<file path="config.mk">
export PLATFORM = asap7
export DESIGN_NAME = line_sequencer
export DESIGN_NICKNAME = d
export VERILOG_FILES = /design/src/rtl/line_sequencer.sv
export SDC_FILE = /design/constraint.sdc
export NUM_CORES = 1
export LEC_CHECK = 0
export ABC_AREA = 1
export BUFFER_PORTS_ARGS = -buffer_cell BUFx2_ASAP7_75t_R
export CORE_UTILIZATION = 35
export CORNER = BC
export CTS_CLUSTER_DIAMETER = 20
export CTS_CLUSTER_SIZE = 30
export DETAILED_ROUTE_END_ITERATION = 10
export SYNTH_ARGS = -nofsm -noshare
export SYNTH_HDL_FRONTEND = slang
export SYNTH_SLANG_ARGS = --single-unit
</file>
<file path="constraint.sdc">
# times in ps, capacitances in fF
create_clock -name pclk -period 210 [get_ports pclk]
set_input_delay 52.5 -clock pclk [delete_from_list [all_inputs] [get_ports pclk]]
set_output_delay 52.5 -clock pclk [all_outputs]
set_load 2 [all_outputs]
</file>
<file path="src/rtl/line_sequencer.sv">
// rtl/line_sequencer.sv - command FIFO and launch sequencer for the line drawer
// Buffers line commands, resolves polyline chaining and launches one line at a time.
module line_sequencer #(
    parameter int FIFO_DEPTH = 4,
    parameter int TIMEOUT    = 2048
) (
    input  logic        pclk,
    input  logic        rst,
    input  logic        cmd_valid,
    output logic        cmd_ready,
    input  logic [9:0]  cmd_stax,
    input  logic [9:0]  cmd_stay,
    input  logic [9:0]  cmd_endx,
    input  logic [9:0]  cmd_endy,
    input  logic        cmd_chain,
    output logic        ld_go,
    input  logic        ld_busy,
    output logic [9:0]  ld_stax,
    output logic [9:0]  ld_stay,
    output logic [9:0]  ld_endx,
    output logic [9:0]  ld_endy,
    output logic [15:0] lines_done,
    output logic        err_timeout,
    output logic        idle
);
    localparam int AW = $clog2(FIFO_DEPTH);
    localparam int EW = 41;
    localparam int CW = $clog2(TIMEOUT + 1);
    localparam logic [CW-1:0] WD_LIMIT = CW'(TIMEOUT);

    localparam logic [1:0] S_IDLE  = 2'd0;
    localparam logic [1:0] S_ISSUE = 2'd1;
    localparam logic [1:0] S_ARM   = 2'd2;
    localparam logic [1:0] S_DRAW  = 2'd3;

    logic [EW-1:0] mem_q [FIFO_DEPTH];
    logic [AW:0]   wr_ptr_q, rd_ptr_q;
    logic          empty, full, push, pop;
    logic [EW-1:0] head;

    logic [1:0]    state_q, state_d;
    logic [CW-1:0] cnt_q, cnt_d, cnt_inc;
    logic [15:0]   done_q, done_d;
    logic          err_q, err_d;
    logic [9:0]    stax_q, stay_q, endx_q, endy_q;
    logic [9:0]    last_x_q, last_y_q;

    assign empty     = (wr_ptr_q == rd_ptr_q);
    assign full      = (wr_ptr_q[AW] != rd_ptr_q[AW]) && (wr_ptr_q[AW-1:0] == rd_ptr_q[AW-1:0]);
    assign cmd_ready = !full;
    assign push      = cmd_valid && !full;
    assign head      = mem_q[rd_ptr_q[AW-1:0]];
    assign cnt_inc   = (cnt_q == WD_LIMIT) ? cnt_q : cnt_q + CW'(1);

    always_comb begin
        state_d = state_q;
        cnt_d   = cnt_q;
        done_d  = done_q;
        err_d   = err_q;
        pop     = 1'b0;
        case (state_q)
            S_IDLE: begin
                if (!empty && !ld_busy) begin
                    pop     = 1'b1;
                    state_d = S_ISSUE;
                end
            end
            S_ISSUE: begin
                cnt_d   = '0;
                state_d = S_ARM;
            end
            S_ARM: begin
                cnt_d = cnt_inc;
                if (ld_busy) begin
                    state_d = S_DRAW;
                end else if (cnt_inc == WD_LIMIT) begin
                    err_d   = 1'b1;
                    state_d = S_IDLE;
                end
            end
            default: begin
                cnt_d = cnt_inc;
                if (!ld_busy) begin
                    done_d = done_q + 16'd1;
                    if (!empty) begin
                        pop     = 1'b1;
                        state_d = S_ISSUE;
                    end else begin
                        state_d = S_IDLE;
                    end
                end else if (cnt_inc == WD_LIMIT) begin
                    // drawer cannot be aborted: flag it and keep waiting
                    err_d = 1'b1;
                end
            end
        endcase
    end

    always_ff @(posedge pclk) begin
        if (push) begin
            mem_q[wr_ptr_q[AW-1:0]] <= {cmd_chain, cmd_stax, cmd_stay, cmd_endx, cmd_endy};
        end
    end

    always_ff @(posedge pclk) begin
        if (rst) begin
            wr_ptr_q <= '0;
            rd_ptr_q <= '0;
            state_q  <= S_IDLE;
            cnt_q    <= '0;
            done_q   <= '0;
            err_q    <= 1'b0;
            stax_q   <= '0;
            stay_q   <= '0;
            endx_q   <= '0;
            endy_q   <= '0;
            last_x_q <= '0;
            last_y_q <= '0;
        end else begin
            state_q <= state_d;
            cnt_q   <= cnt_d;
            done_q  <= done_d;
            err_q   <= err_d;
            if (push) begin
                wr_ptr_q <= wr_ptr_q + (AW+1)'(1);
            end
            if (pop) begin
                rd_ptr_q <= rd_ptr_q + (AW+1)'(1);
                endx_q   <= head[19:10];
                endy_q   <= head[9:0];
                last_x_q <= head[19:10];
                last_y_q <= head[9:0];
                stax_q   <= head[40] ? last_x_q : head[39:30];
                stay_q   <= head[40] ? last_y_q : head[29:20];
            end
        end
    end

    assign ld_go       = (state_q == S_ISSUE) && !rst;
    assign ld_stax     = stax_q;
    assign ld_stay     = stay_q;
    assign ld_endx     = endx_q;
    assign ld_endy     = endy_q;
    assign lines_done  = done_q;
    assign err_timeout = err_q;
    assign idle        = (state_q == S_IDLE) && empty && !ld_busy;
endmodule

</file>
==> reports/qor.txt, run 1 <==
Outcome: finished with violations
Violated checks: negative setup slack
Register-to-Register Setup Slack: -23 ps
Type of the worst setup path: flop to output pin
Via count of the first global-routing pass: 10,400
CTS tree: built
Final period utilization: 1.17
Total Power Consumption: 5.72 mW
Total power density per cell area: 29,700 nW/um^2
Number of detailed-routing iterations run before antenna repair: 3
Number of buffers created by CTS: 12
Clock skew: 6.99 ps
Critical path startpoint category: flop
Setup WS pre-CTS: -9.33 ps
Clock latency at the later pin of the worst-skew pair: 63 ps
Share of final-layout standard cells stronger than drive strength 1: 0.240
Fmax: 4060 MHz
WL per Instance: 2.33 um
Number of buffer cells added on primary ports: 104
Critical path data required time: 158 ps
Max-slew violation total from the final report: 0
Clock transition time at the flip-flop clock pins of the worst setup and hold paths: 20 ps
Depth of the most critical reg-to-reg path: 6
Core ar.: 483 sq um
Commonest non-fill, non-tap cell in the layout: DFFHQNx1_ASAP7_75t_R
Max Buffers Root-to-Sink: 3
Worst hold path class: primary input to flop
Count of clock tree sinks: 243
Mean cell area of the mapped netlist: 0.124 sq um
Starting Density: 0.356
Depth of the worst hold-timing path: 2
Total gr overflow: 0
Pleak: 117 nW
Distinct cell type count after synthesis: 28
Wire length reported by the detailed router: 3.88 mm
Syn nets: 1,428
Horizontal extent of the die: 24.2 um
Residual antenna-violating net count after detailed routing: 0
Number of nets in the layout: 1,547
Count of vias placed by the detailed router: 11,700
Buffer type at the clock tree root: BUFx8_ASAP7_75t_R
Top fanout value on the critical path: 2
Max IR drop VDD: 8.83 mV
Area Overhead vs Synth: 12.0%
Unrepaired setup endpoints after global routing: yes
Mean number of vias per cell: 7.00
Dpl cells: 1,620
Commonest non-fill, non-tap cells in the layout: 241 x DFFHQNx1_ASAP7_75t_R, 213 x AO21x1_ASAP7_75t_R, 207 x INVx1_ASAP7_75t_R
Depth of the CTS H-tree: 1
Hold endpoint: mem_q[1][30]$_DFFE_PP_
Worst Setup End Kind: output pin
Largest net degree at the start of global routing: 69
Arrival time worst endpoint: 194 ps
Final setup vio count: 63
Die area: 583 sq um
Minimum clock period: 246 ps
I/O pin count: 105
Synthesized instance count: 1,383
Final weighted congestion of routability-driven global placement: 0.543
Count of final hold-check violations: 0
Synthesized flop and latch total: 243
Number of remaining DRC errors: 0
Filler instances: 2,348
Hold_sp: cmd_stax[0]
Fraction of the yosys area taken by sequential cells: 0.412
Number of design-rule violations left by the first detailed-router iteration: 222
Wire length of the first global-routing pass: 5.81 mm
Final Non-Filler Cells: 1,665
Die Span Y: 24.2 um
Summed instance area of the synthesized netlist: 172 sq um
Antenna Cells: 0
All-layer global routing usage: 0.0773
Worst Tran Pin Value: 203 ps
Detailed Place HPWL: 2.70 mm
R2R Path End: ld_stay[2]$_SDFFE_PP0P_
Placement Rows: 81
Least setup slack across all paths after layout: -36.2 ps
Ys Warns: 1
Max Cap Viol: 0
Worst relative slew slack: 0.367
-- worst max-delay path by stage --
stage                                         from                     end  depth (start not counted)
after floorplan           wr_ptr_q[1]$_SDFFE_PP0P_  mem_q[1][31]$_DFFE_PP_                          8
after global placement    wr_ptr_q[1]$_SDFFE_PP0P_  mem_q[1][24]$_DFFE_PP_                          7
after detailed placement  wr_ptr_q[1]$_SDFFE_PP0P_  mem_q[1][34]$_DFFE_PP_                          7
after CTS                 wr_ptr_q[1]$_SDFFE_PP0P_                    idle                          5
after global routing      wr_ptr_q[1]$_SDFFE_PP0P_                    idle                          5
final                     wr_ptr_q[1]$_SDFFE_PP0P_                    idle                          5
-- final cells by class --
class                           instances  area [sq um]  share of cell area
Clock buffer                           14          3.81              0.0198
Clock inverter                          1         0.554             0.00288
Inverter                              214          9.58              0.0498
Multi-Input combinational cell        836          83.9               0.436
Sequential cell                       243          70.9               0.369
Tap cell                              162          4.72              0.0246
Timing Repair Buffer                  195          18.9              0.0981
-- synth_stat cells, drive strengths merged --
cell type  count  area (sq um)
OAI21        172          20.1
DFFHQN       243          70.9
NOR2          59          5.28
OA21          90          9.19
AO21         213          18.6
OAI22          1         0.146
AOI21         77          8.98
XNOR2          1         0.160
AOI211         1         0.175
NAND2        152          13.6
AND3          17          1.49
OR2            1        0.0875
AND2          30          2.62
AND4           5         0.510
OR4            2         0.204
BUF           91          8.16
OA211          2         0.233
INV          214          9.39
NOR3           3         0.481
XOR2           4         0.671
NAND3          5         0.802
-- report_power, final --
part | leakage (nW) | internal, mW | switching, mW | total [mW]
registers | 37.4 | 2.43 | 0.241 | 2.67
clock network | 4.10 | 0.523 | 0.614 | 1.14
logic | 75.6 | 0.894 | 1.02 | 1.91
-- metrics by stage --
stage	hold slack, ps	TNS, ps	area, sq um	utilization
finish	3.97	-646	192	0.398
global route	1.23	-991	192	0.398
CTS	2.81	-503	189	0.391
detailed placement	36.3	-367	183	0.379
global placement	36.3	-319	183	0.379
floorplan	35.1	0	172	-
-- per-layer routing --
layer	track usage	wire length, um	vias up
M7	0	0	-
M4	0.0141	275	78
M6	0	0	0
M1	-	-	4677
M2	0.194	1670	6397
M3	0.154	1840	499
M5	0.0132	102	0
-- state kept, by name (all words and copies together) (netlist names), named ones only --
signal / flops
last_y_q: 10
lines_done: 16
cnt_q: 12
rd_ptr_q: 3
state_q: 2
ld_stax: 10
mem_q: 164
last_x_q: 10
err_timeout: 1
ld_stay: 10
wr_ptr_q: 3
-- worst max-delay path: stages, from the launching register on --
cell and delay [ps]:
DFFHQNx2_ASAP7_75t_R 46, XOR2x1_ASAP7_75t_R 23, NOR2x2_ASAP7_75t_R 11, BUFx6f_ASAP7_75t_R 13, AND4x1_ASAP7_75t_R 22, BUFx3_ASAP7_75t_R 15
-- logic make-up (layout without fill, tap and decap cells) --
logic type / after synthesis / in the layout / synth area share
AND/OR/NAND/NOR: 274 / 275 / 0.146
buffers and inverters: 305 / 424 / 0.102
flip-flops: 243 / 243 / 0.412
AO/OA/AOI/OAI: 556 / 556 / 0.334
XOR/XNOR: 5 / 5 / 0.00484
-- timing repair --
action                                  4_1_cts  5_1_grt
hold endpoints to repair                      0        0
setup buffers                                 9       15
endpoints found under the setup margin       71      201
gates cloned                                  0        8
pin swaps                                     4        9
resized for setup                            13       42
hold buffers                                  0        0
(Power assumes the default switching activity.)
==> inputs of run 2 (changes only) <==
--- a/config.mk
+++ b/config.mk
@@ -7,6 +7,7 @@
 export LEC_CHECK = 0
 export ABC_AREA = 1
 export BUFFER_PORTS_ARGS = -buffer_cell BUFx2_ASAP7_75t_R
+export CORE_MARGIN = 1.2
 export CORE_UTILIZATION = 35
 export CORNER = BC
 export CTS_CLUSTER_DIAMETER = 20
==> run 2 against run 1 <==
- the run still ends with negative setup slack unresolved
- count of clock-buffer cells in the layout did not move
- non-clock buffer count rose by 42
- routed wire length rose by 8.6%
- sequential share of layout area fell by 2.0 points
- cell count rose by 2.6%
- flip-flop and latch count did not move
- via count rose by 4.8%
- hold slack got worse by 1.3 ps
- maximum frequency rose by 0.15%
==> reports/qor.txt, run 2 (synthesized netlist as in run 1, its figures left out) <==
Number of design-rule violations left by the first detailed-router iteration: 172 (-23%)
Number of detailed-routing iterations run before antenna repair: 6 (+3)
Critical path data required time: 158 ps (about the same)
All-layer global routing usage: 0.0746 (-0.00273)
Wire length reported by the detailed router: 4.22 mm (+8.6%)
Wire length of the first global-routing pass: 5.83 mm (+0.43%)
Antenna Cells: 0 (unchanged)
Arrival time worst endpoint: 193 ps (about the same)
Library cell contributing the largest single delay on the critical path: DFFHQNx2_ASAP7_75t_R
Total Power Consumption: 5.91 mW (+3.3%)
Number of nets in the layout: 1,591 (+2.8%)
Final setup vio count: 197 (+210%)
Critical path startpoint category: flop
Source of the worst register-to-register timing path: wr_ptr_q[1]$_SDFFE_PP0P_
I/O pin count: 105 (unchanged)
Least setup slack across all paths after layout: -35.8 ps (+0.380 ps)
Commonest non-fill, non-tap cells in the layout: 241 x DFFHQNx1_ASAP7_75t_R, 213 x AO21x1_ASAP7_75t_R, 208 x INVx1_ASAP7_75t_R
Flip-flop count of the largest register after layout: 164 (unchanged)
Fmax: 4070 MHz (+0.15%)
Internal power summed over all cells: 3.95 mW (+2.8%)
Post-layout utilization of the core: 0.421 (+0.0228)
Depth of the CTS H-tree: 1 (unchanged)
Power spent charging and discharging nets: 1.96 mW (+4.4%)
Max Cap Viol: 0 (unchanged)
Core ar.: 483 sq um (unchanged)
Count of clock tree sinks: 243 (unchanged)
Number of buffer cells added on primary ports: 104 (unchanged)
Hold endpoint: mem_q[1][9]$_DFFE_PP_
Buffer type at the clock tree root: BUFx8_ASAP7_75t_R
Worst Setup End Kind: output pin
Max Buffers Root-to-Sink: 3 (unchanged)
Via count of the first global-routing pass: 10,600 (+2.5%)
Worst stage delay on the critical path: 47 ps (about the same)
Die Span Y: 24.6 um (+1.7%)
Final weighted congestion of routability-driven global placement: 0.544 (+0.13%)
Clock power share: 0.193 (-0.006)
Hold_sp: cmd_endy[9]
Unrepaired setup endpoints after global routing: yes
CTS tree: built
Residual antenna-violating net count after detailed routing: 0 (unchanged)
Top fanout value on the critical path: 2 (unchanged)
Worst hold margin: 2.71 ps (-1.26 ps)
Die area: 603 sq um (+3.3%)
Max-slew violation total from the final report: 0 (unchanged)
Final period utilization: 1.17 (-0.00181)
Horizontal extent of the die: 24.6 um (+1.7%)
Cell-by-cell trace of the critical path: XOR2x1, NOR2x2, BUFx6f, AND4x1, BUFx3
Clock latency at the later pin of the worst-skew pair: 63 ps (about the same)
Share of total power in sequential cells: 0.458 (-0.008)
Pleak: 134 nW (+14%)
Starting Density: 0.356 (unchanged)
Worst Tran Pin Value: 96.9 ps (-106 ps)
WL per Instance: 2.47 um (+5.8%)
Minimum clock period: 246 ps (-0.380 ps)
Clock transition time at the flip-flop clock pins of the worst setup and hold paths: 22 ps (+2 ps)
Largest net degree at the start of global routing: 46 (-33%)
Fraction of power consumed by combinational cells: 0.350 (+0.015)
Worst hold path class: primary input to flop
Count of vias placed by the detailed router: 12,200 (+4.8%)
Area Overhead vs Synth: 18.4%
Filler instances: 2,313 (-1.5%)
Total power density per cell area: 29,100 nW/um^2 (-2.3%)
Total gr overflow: 0 (unchanged)
Placement Rows: 81 (unchanged)
Switching Share: 0.331 (+0.00325)
Count of final hold-check violations: 0 (unchanged)
Commonest non-fill, non-tap cell in the layout: DFFHQNx1_ASAP7_75t_R
Depth of the most critical reg-to-reg path: 11 (+5)
Max IR drop VDD: 12.0 mV (+36%)
Mean number of vias per cell: 7.15 (+2.1%)
Depth of the worst hold-timing path: 2 (unchanged)
Number of buffers created by CTS: 12 (unchanged)
Type of the worst setup path: flop to output pin
Violated checks: negative setup slack
Outcome: finished with violations
Worst relative slew slack: 0.697 (+0.330)
Register-to-Register Setup Slack: -14 ps (+9 ps)
Share of final-layout standard cells stronger than drive strength 1: 0.290 (+0.0501)
Number of remaining DRC errors: 0 (unchanged)
Detailed Place HPWL: 2.70 mm (+0.28%)
Clock skew: 7.04 ps (+0.0534 ps)
## run 2: through the flow
step                      worst slack [ps]  instance area [sq um]  setup TNS (ps)  instances
after floorplan                       4.04                    172               0       1383
after global placement               -13.1                    183            -442       1623
after detailed placement             -15.4                    183            -620       1623
after CTS                            -37.3                    191            -285       1656
after global routing                 -46.2                    203           -3032       1709
final                                -35.8                    203           -1322       1709
## run 2: cell type report
cell class,instances,area [sq um],area share
Tap cell,162,4.72,0.0232
Timing Repair Buffer,237,27.0,0.133
Sequential cell,243,70.9,0.349
Multi-Input combinational cell,838,86.8,0.427
Clock inverter,1,0.554,0.00272
Clock buffer,14,3.81,0.0187
Inverter,214,9.56,0.0470
## run 2: power by group through the flow
| stage | Sequential [mW] | Combinational [mW] | Clock, mW |
|---|---|---|---|
| 2_1_floorplan | 2.71 | 1.56 | 0 |
| 3_3_place_gp | 2.74 | 1.81 | 0 |
| 3_5_place_dp | 2.74 | 1.82 | 0 |
| 4_1_cts | 2.67 | 1.88 | 1.15 |
| 5_1_grt | 2.73 | 2.16 | 1.19 |
| 6_report | 2.70 | 2.07 | 1.14 |
## run 2: timing repair
item	in CTS	in global routing
gates resized for setup	35	168
pin swaps	10	35
setup buffers	13	24
cloned	5	30
endpoints found under the setup margin	101	212
hold buffers	0	0
## run 2: per-layer routing
layer  part of all wire  up-vias  routed length (um)  global-route usage
M1                    -     4768                   -                   -
M4                0.078       88                 327              0.0150
M6                    0        0                   0                   0
M5                0.025        2                 104              0.0136
M7                    0        -                   0                   0
M2                 0.42     6790                1760               0.183
M3                 0.48      568                2030               0.150
## run 2: worst max-delay path, delay by kind of cell (launching register included)
family                 cells  cell delay, ps
XOR/XNOR                   1              23
buffers and inverters      2              28
flip-flops                 1              47
AND/OR/NAND/NOR            2              32
## run 2: worst max path at each step
stage / slack, ps / end / start
floorplan: 4 / mem_q[1][31]$_DFFE_PP_ / wr_ptr_q[1]$_SDFFE_PP0P_
global placement: -13 / mem_q[1][7]$_DFFE_PP_ / wr_ptr_q[1]$_SDFFE_PP0P_
detailed placement: -15 / mem_q[1][33]$_DFFE_PP_ / wr_ptr_q[1]$_SDFFE_PP0P_
CTS: -37 / idle / wr_ptr_q[1]$_SDFFE_PP0P_
global route: -46 / idle / wr_ptr_q[1]$_SDFFE_PP0P_
finish: -36 / idle / wr_ptr_q[1]$_SDFFE_PP0P_
==> inputs of run 3 (changes only) <==
--- a/config.mk
+++ b/config.mk
@@ -13,6 +13,7 @@
 export CTS_CLUSTER_DIAMETER = 20
 export CTS_CLUSTER_SIZE = 30
 export DETAILED_ROUTE_END_ITERATION = 10
+export REMOVE_ABC_BUFFERS = 1
 export SYNTH_ARGS = -nofsm -noshare
 export SYNTH_HDL_FRONTEND = slang
 export SYNTH_SLANG_ARGS = --single-unit
==> run 3 against run 2 <==
- the run still ends with negative setup slack unresolved
- critical endpoint is now mem_q[1][0]$_DFFE_PP_
- design area decreased by 3.1%
- hold slack got worse by 0.79 ps
- global-route usage decreased by 0.45 points
- die area unchanged
- largest cell class unchanged
- maximum frequency increased by 2.8%
- first-iteration DRC count decreased by 1.7%
- sequential power about the same
- power decreased by 2.4%
- via count decreased by 3.2%
- clock skew decreased by 0.69 ps
- routed wire length decreased by 9.1%
==> reports/qor.txt, run 3 (synthesized netlist as in run 1, its figures left out) <==
All-layer global routing usage: 0.0701 (-0.00451)
Clock transition time at the flip-flop clock pins of the worst setup and hold paths: 20 ps (-2 ps)
Residual antenna-violating net count after detailed routing: 0 (unchanged)
WL M4: 322 um (-1.5%)
Max Buffers Root-to-Sink: 3 (unchanged)
Worst stage delay on the critical path: 46 ps (about the same)
Wire length reported by the detailed router: 3.84 mm (-9.1%)
Depth of the CTS H-tree: 1 (unchanged)
Top fanout value on the critical path: 6 (+4)
Largest net degree at the start of global routing: 46 (unchanged)
Max IR drop VDD: 9.44 mV (-21%)
Total length of routed M3 wires: 1.80 mm (-11%)
Worst Setup End Kind: flop
Depth of the most critical reg-to-reg path: 12 (+1)
I/O pin count: 105 (unchanged)
Outcome: finished with violations
Final period utilization: 1.14 (-0.0322)
Library cell contributing the largest single delay on the critical path: DFFHQNx2_ASAP7_75t_R
Depth of the worst hold-timing path: 2 (unchanged)
Total power density per cell area: 29,300 nW/um^2 (+0.73%)
Number of design-rule violations left by the first detailed-router iteration: 169 (-1.7%)
Number of detailed-routing iterations run before antenna repair: 4 (-2)
Minimum clock period: 239 ps (-6.76 ps)
Die Span Y: 24.6 um (unchanged)
Unrepaired setup endpoints after global routing: yes
Register-to-Register Setup Slack: -29 ps (-15 ps)
Critical path startpoint category: flop
Cell occurring most often along the worst timing path: BUFx6f_ASAP7_75t_R
CTS tree: built
Number of remaining DRC errors: 0 (unchanged)
Number of buffers created by CTS: 12 (unchanged)
Pleak: 126 nW (-6.0%)
Placement Rows: 81 (unchanged)
Type of the worst setup path: flop to flop
Detailed Place HPWL: 2.44 mm (-9.7%)
Horizontal extent of the die: 24.6 um (unchanged)
Core ar.: 483 sq um (unchanged)
Critical path data required time: 262 ps (+105 ps)
Die area: 603 sq um (unchanged)
Share of final-layout standard cells stronger than drive strength 1: 0.250 (-0.0402)
Commonest non-fill, non-tap cell in the layout: DFFHQNx1_ASAP7_75t_R
Number of buffer cells added on primary ports: 104 (unchanged)
Final design instance area without fill: 197 sq um (-3.1%)
Cell class contributing the biggest share of worst-path delay: buffers and inverters
R2R Path End: mem_q[1][0]$_DFFE_PP_
Max Cap Viol: 0 (unchanged)
Worst hold path class: primary input to flop
Total gr overflow: 0 (unchanged)
Via count of the first global-routing pass: 10,700 (+1.3%)
Final setup vio count: 203 (+3.0%)
Fmax: 4180 MHz (+2.8%)
Source of the worst register-to-register timing path: wr_ptr_q[1]$_SDFFE_PP0P_
Post-DP Area: 183 sq um (-0.29%)
Filler instances: 2,393 (+3.5%)
Violated checks: negative setup slack
Clock latency at the later pin of the worst-skew pair: 63 ps (about the same)
Buffer type at the clock tree root: BUFx8_ASAP7_75t_R
Count of final hold-check violations: 0 (unchanged)
WL per Instance: 2.29 um (-7.4%)
Flip-flop count of the largest register after layout: 164 (unchanged)
Number of nets in the layout: 1,559 (-2.0%)
Commonest non-fill, non-tap cells in the layout: 241 x DFFHQNx1_ASAP7_75t_R, 213 x AO21x1_ASAP7_75t_R, 208 x INVx1_ASAP7_75t_R
Starting Density: 0.356 (unchanged)
Worst Tran Pin Value: 105 ps (+7.99 ps)
Count of clock tree sinks: 243 (unchanged)
Max-slew violation total from the final report: 0 (unchanged)
Wire length of the first global-routing pass: 5.60 mm (-3.9%)
Mean number of vias per cell: 7.05 (-1.4%)
Routed M2 length: 1.62 mm (-8.0%)
Cell-by-cell trace of the critical path: XOR2x1, NOR2x2, BUFx3, BUFx3, AOI21x1, BUFx6f, BUFx6f, NAND2x2, BUFx6f, BUFx12f, NAND2x1, OA21x2
Final weighted congestion of routability-driven global placement: 0.533 (-1.9%)
Clock skew: 6.35 ps (-0.692 ps)
Antenna Cells: 0 (unchanged)
Worst relative slew slack: 0.672 (-0.0250)
Least setup slack across all paths after layout: -29.0 ps (+6.76 ps)
Area Overhead vs Synth: 14.7%
Buffers and inverters on the worst path: 6 (+4)
Hold endpoint: mem_q[3][10]$_DFFE_PP_
Hold_sp: cmd_endx[0]
Count of vias placed by the detailed router: 11,800 (-3.2%)
Arrival time worst endpoint: 291 ps (+98 ps)
Setup WS pre-CTS: -3.45 ps (+11.9 ps)
run 3: layer usage:
metal / track usage / vias up / share of wire
M1: - / 4702 / -
M5: 0.0130 / 0 / 0.025
M6: 0 / 0 / 0
M2: 0.171 / 6553 / 0.42
M4: 0.0189 / 72 / 0.084
M7: 0 / - / 0
M3: 0.138 / 504 / 0.47
run 3: worst max path at each step:
stage                        startpoint                     end  slack (ps)  cells past startpoint
6_report       wr_ptr_q[1]$_SDFFE_PP0P_   mem_q[1][0]$_DFFE_PP_         -29                     12
5_1_grt        wr_ptr_q[0]$_SDFFE_PP0P_  mem_q[1][26]$_DFFE_PP_         -34                     12
4_1_cts        wr_ptr_q[0]$_SDFFE_PP0P_                    idle         -25                      4
3_5_place_dp   wr_ptr_q[1]$_SDFFE_PP0P_  mem_q[2][36]$_DFFE_PP_          -3                      6
3_3_place_gp   wr_ptr_q[1]$_SDFFE_PP0P_  mem_q[2][19]$_DFFE_PP_          -3                      6
2_1_floorplan  wr_ptr_q[1]$_SDFFE_PP0P_   mem_q[1][0]$_DFFE_PP_        -412                      4
run 3: final cells by class:
class,instances,area (sq um),area share
Multi-Input combinational cell,835,84.1,0.427
Tap cell,162,4.72,0.0240
Sequential cell,243,70.9,0.360
Timing Repair Buffer,208,23.5,0.119
Clock inverter,1,0.554,0.00281
Clock buffer,15,3.88,0.0197
Inverter,214,9.48,0.0481
run 3: timing repair:
item,in CTS,in global routing
endpoints found under the setup margin,10,213
setup buffers,8,18
gates cloned,2,19
pin swaps,14,8
resized for setup,30,74
hold buffers,0,0
endpoints found under the hold margin,0,0
run 3: through the flow:
step / hold WS (ps) / TNS [ps] / utilization / total power, mW / cells
finish: 1.92 / -3183 / 0.408 / 5.77 / 1678
global route: 0.0198 / -4605 / 0.408 / 5.95 / 1678
CTS: 0.433 / -1691 / 0.392 / 5.69 / 1641
detailed placement: 36.2 / -58.2 / 0.378 / 4.55 / 1615
global placement: 35.9 / -54.3 / 0.378 / 4.53 / 1615
floorplan: 35.0 / -72744 / - / 4.23 / 1292
run 3: report_power, final:
| part | internal [mW] | switching [mW] |
|---|---|---|
| Clock | 0.529 | 0.616 |
| Sequential | 2.43 | 0.256 |
| Combinational | 0.932 | 1.01 |
| Total | 3.89 | 1.88 |
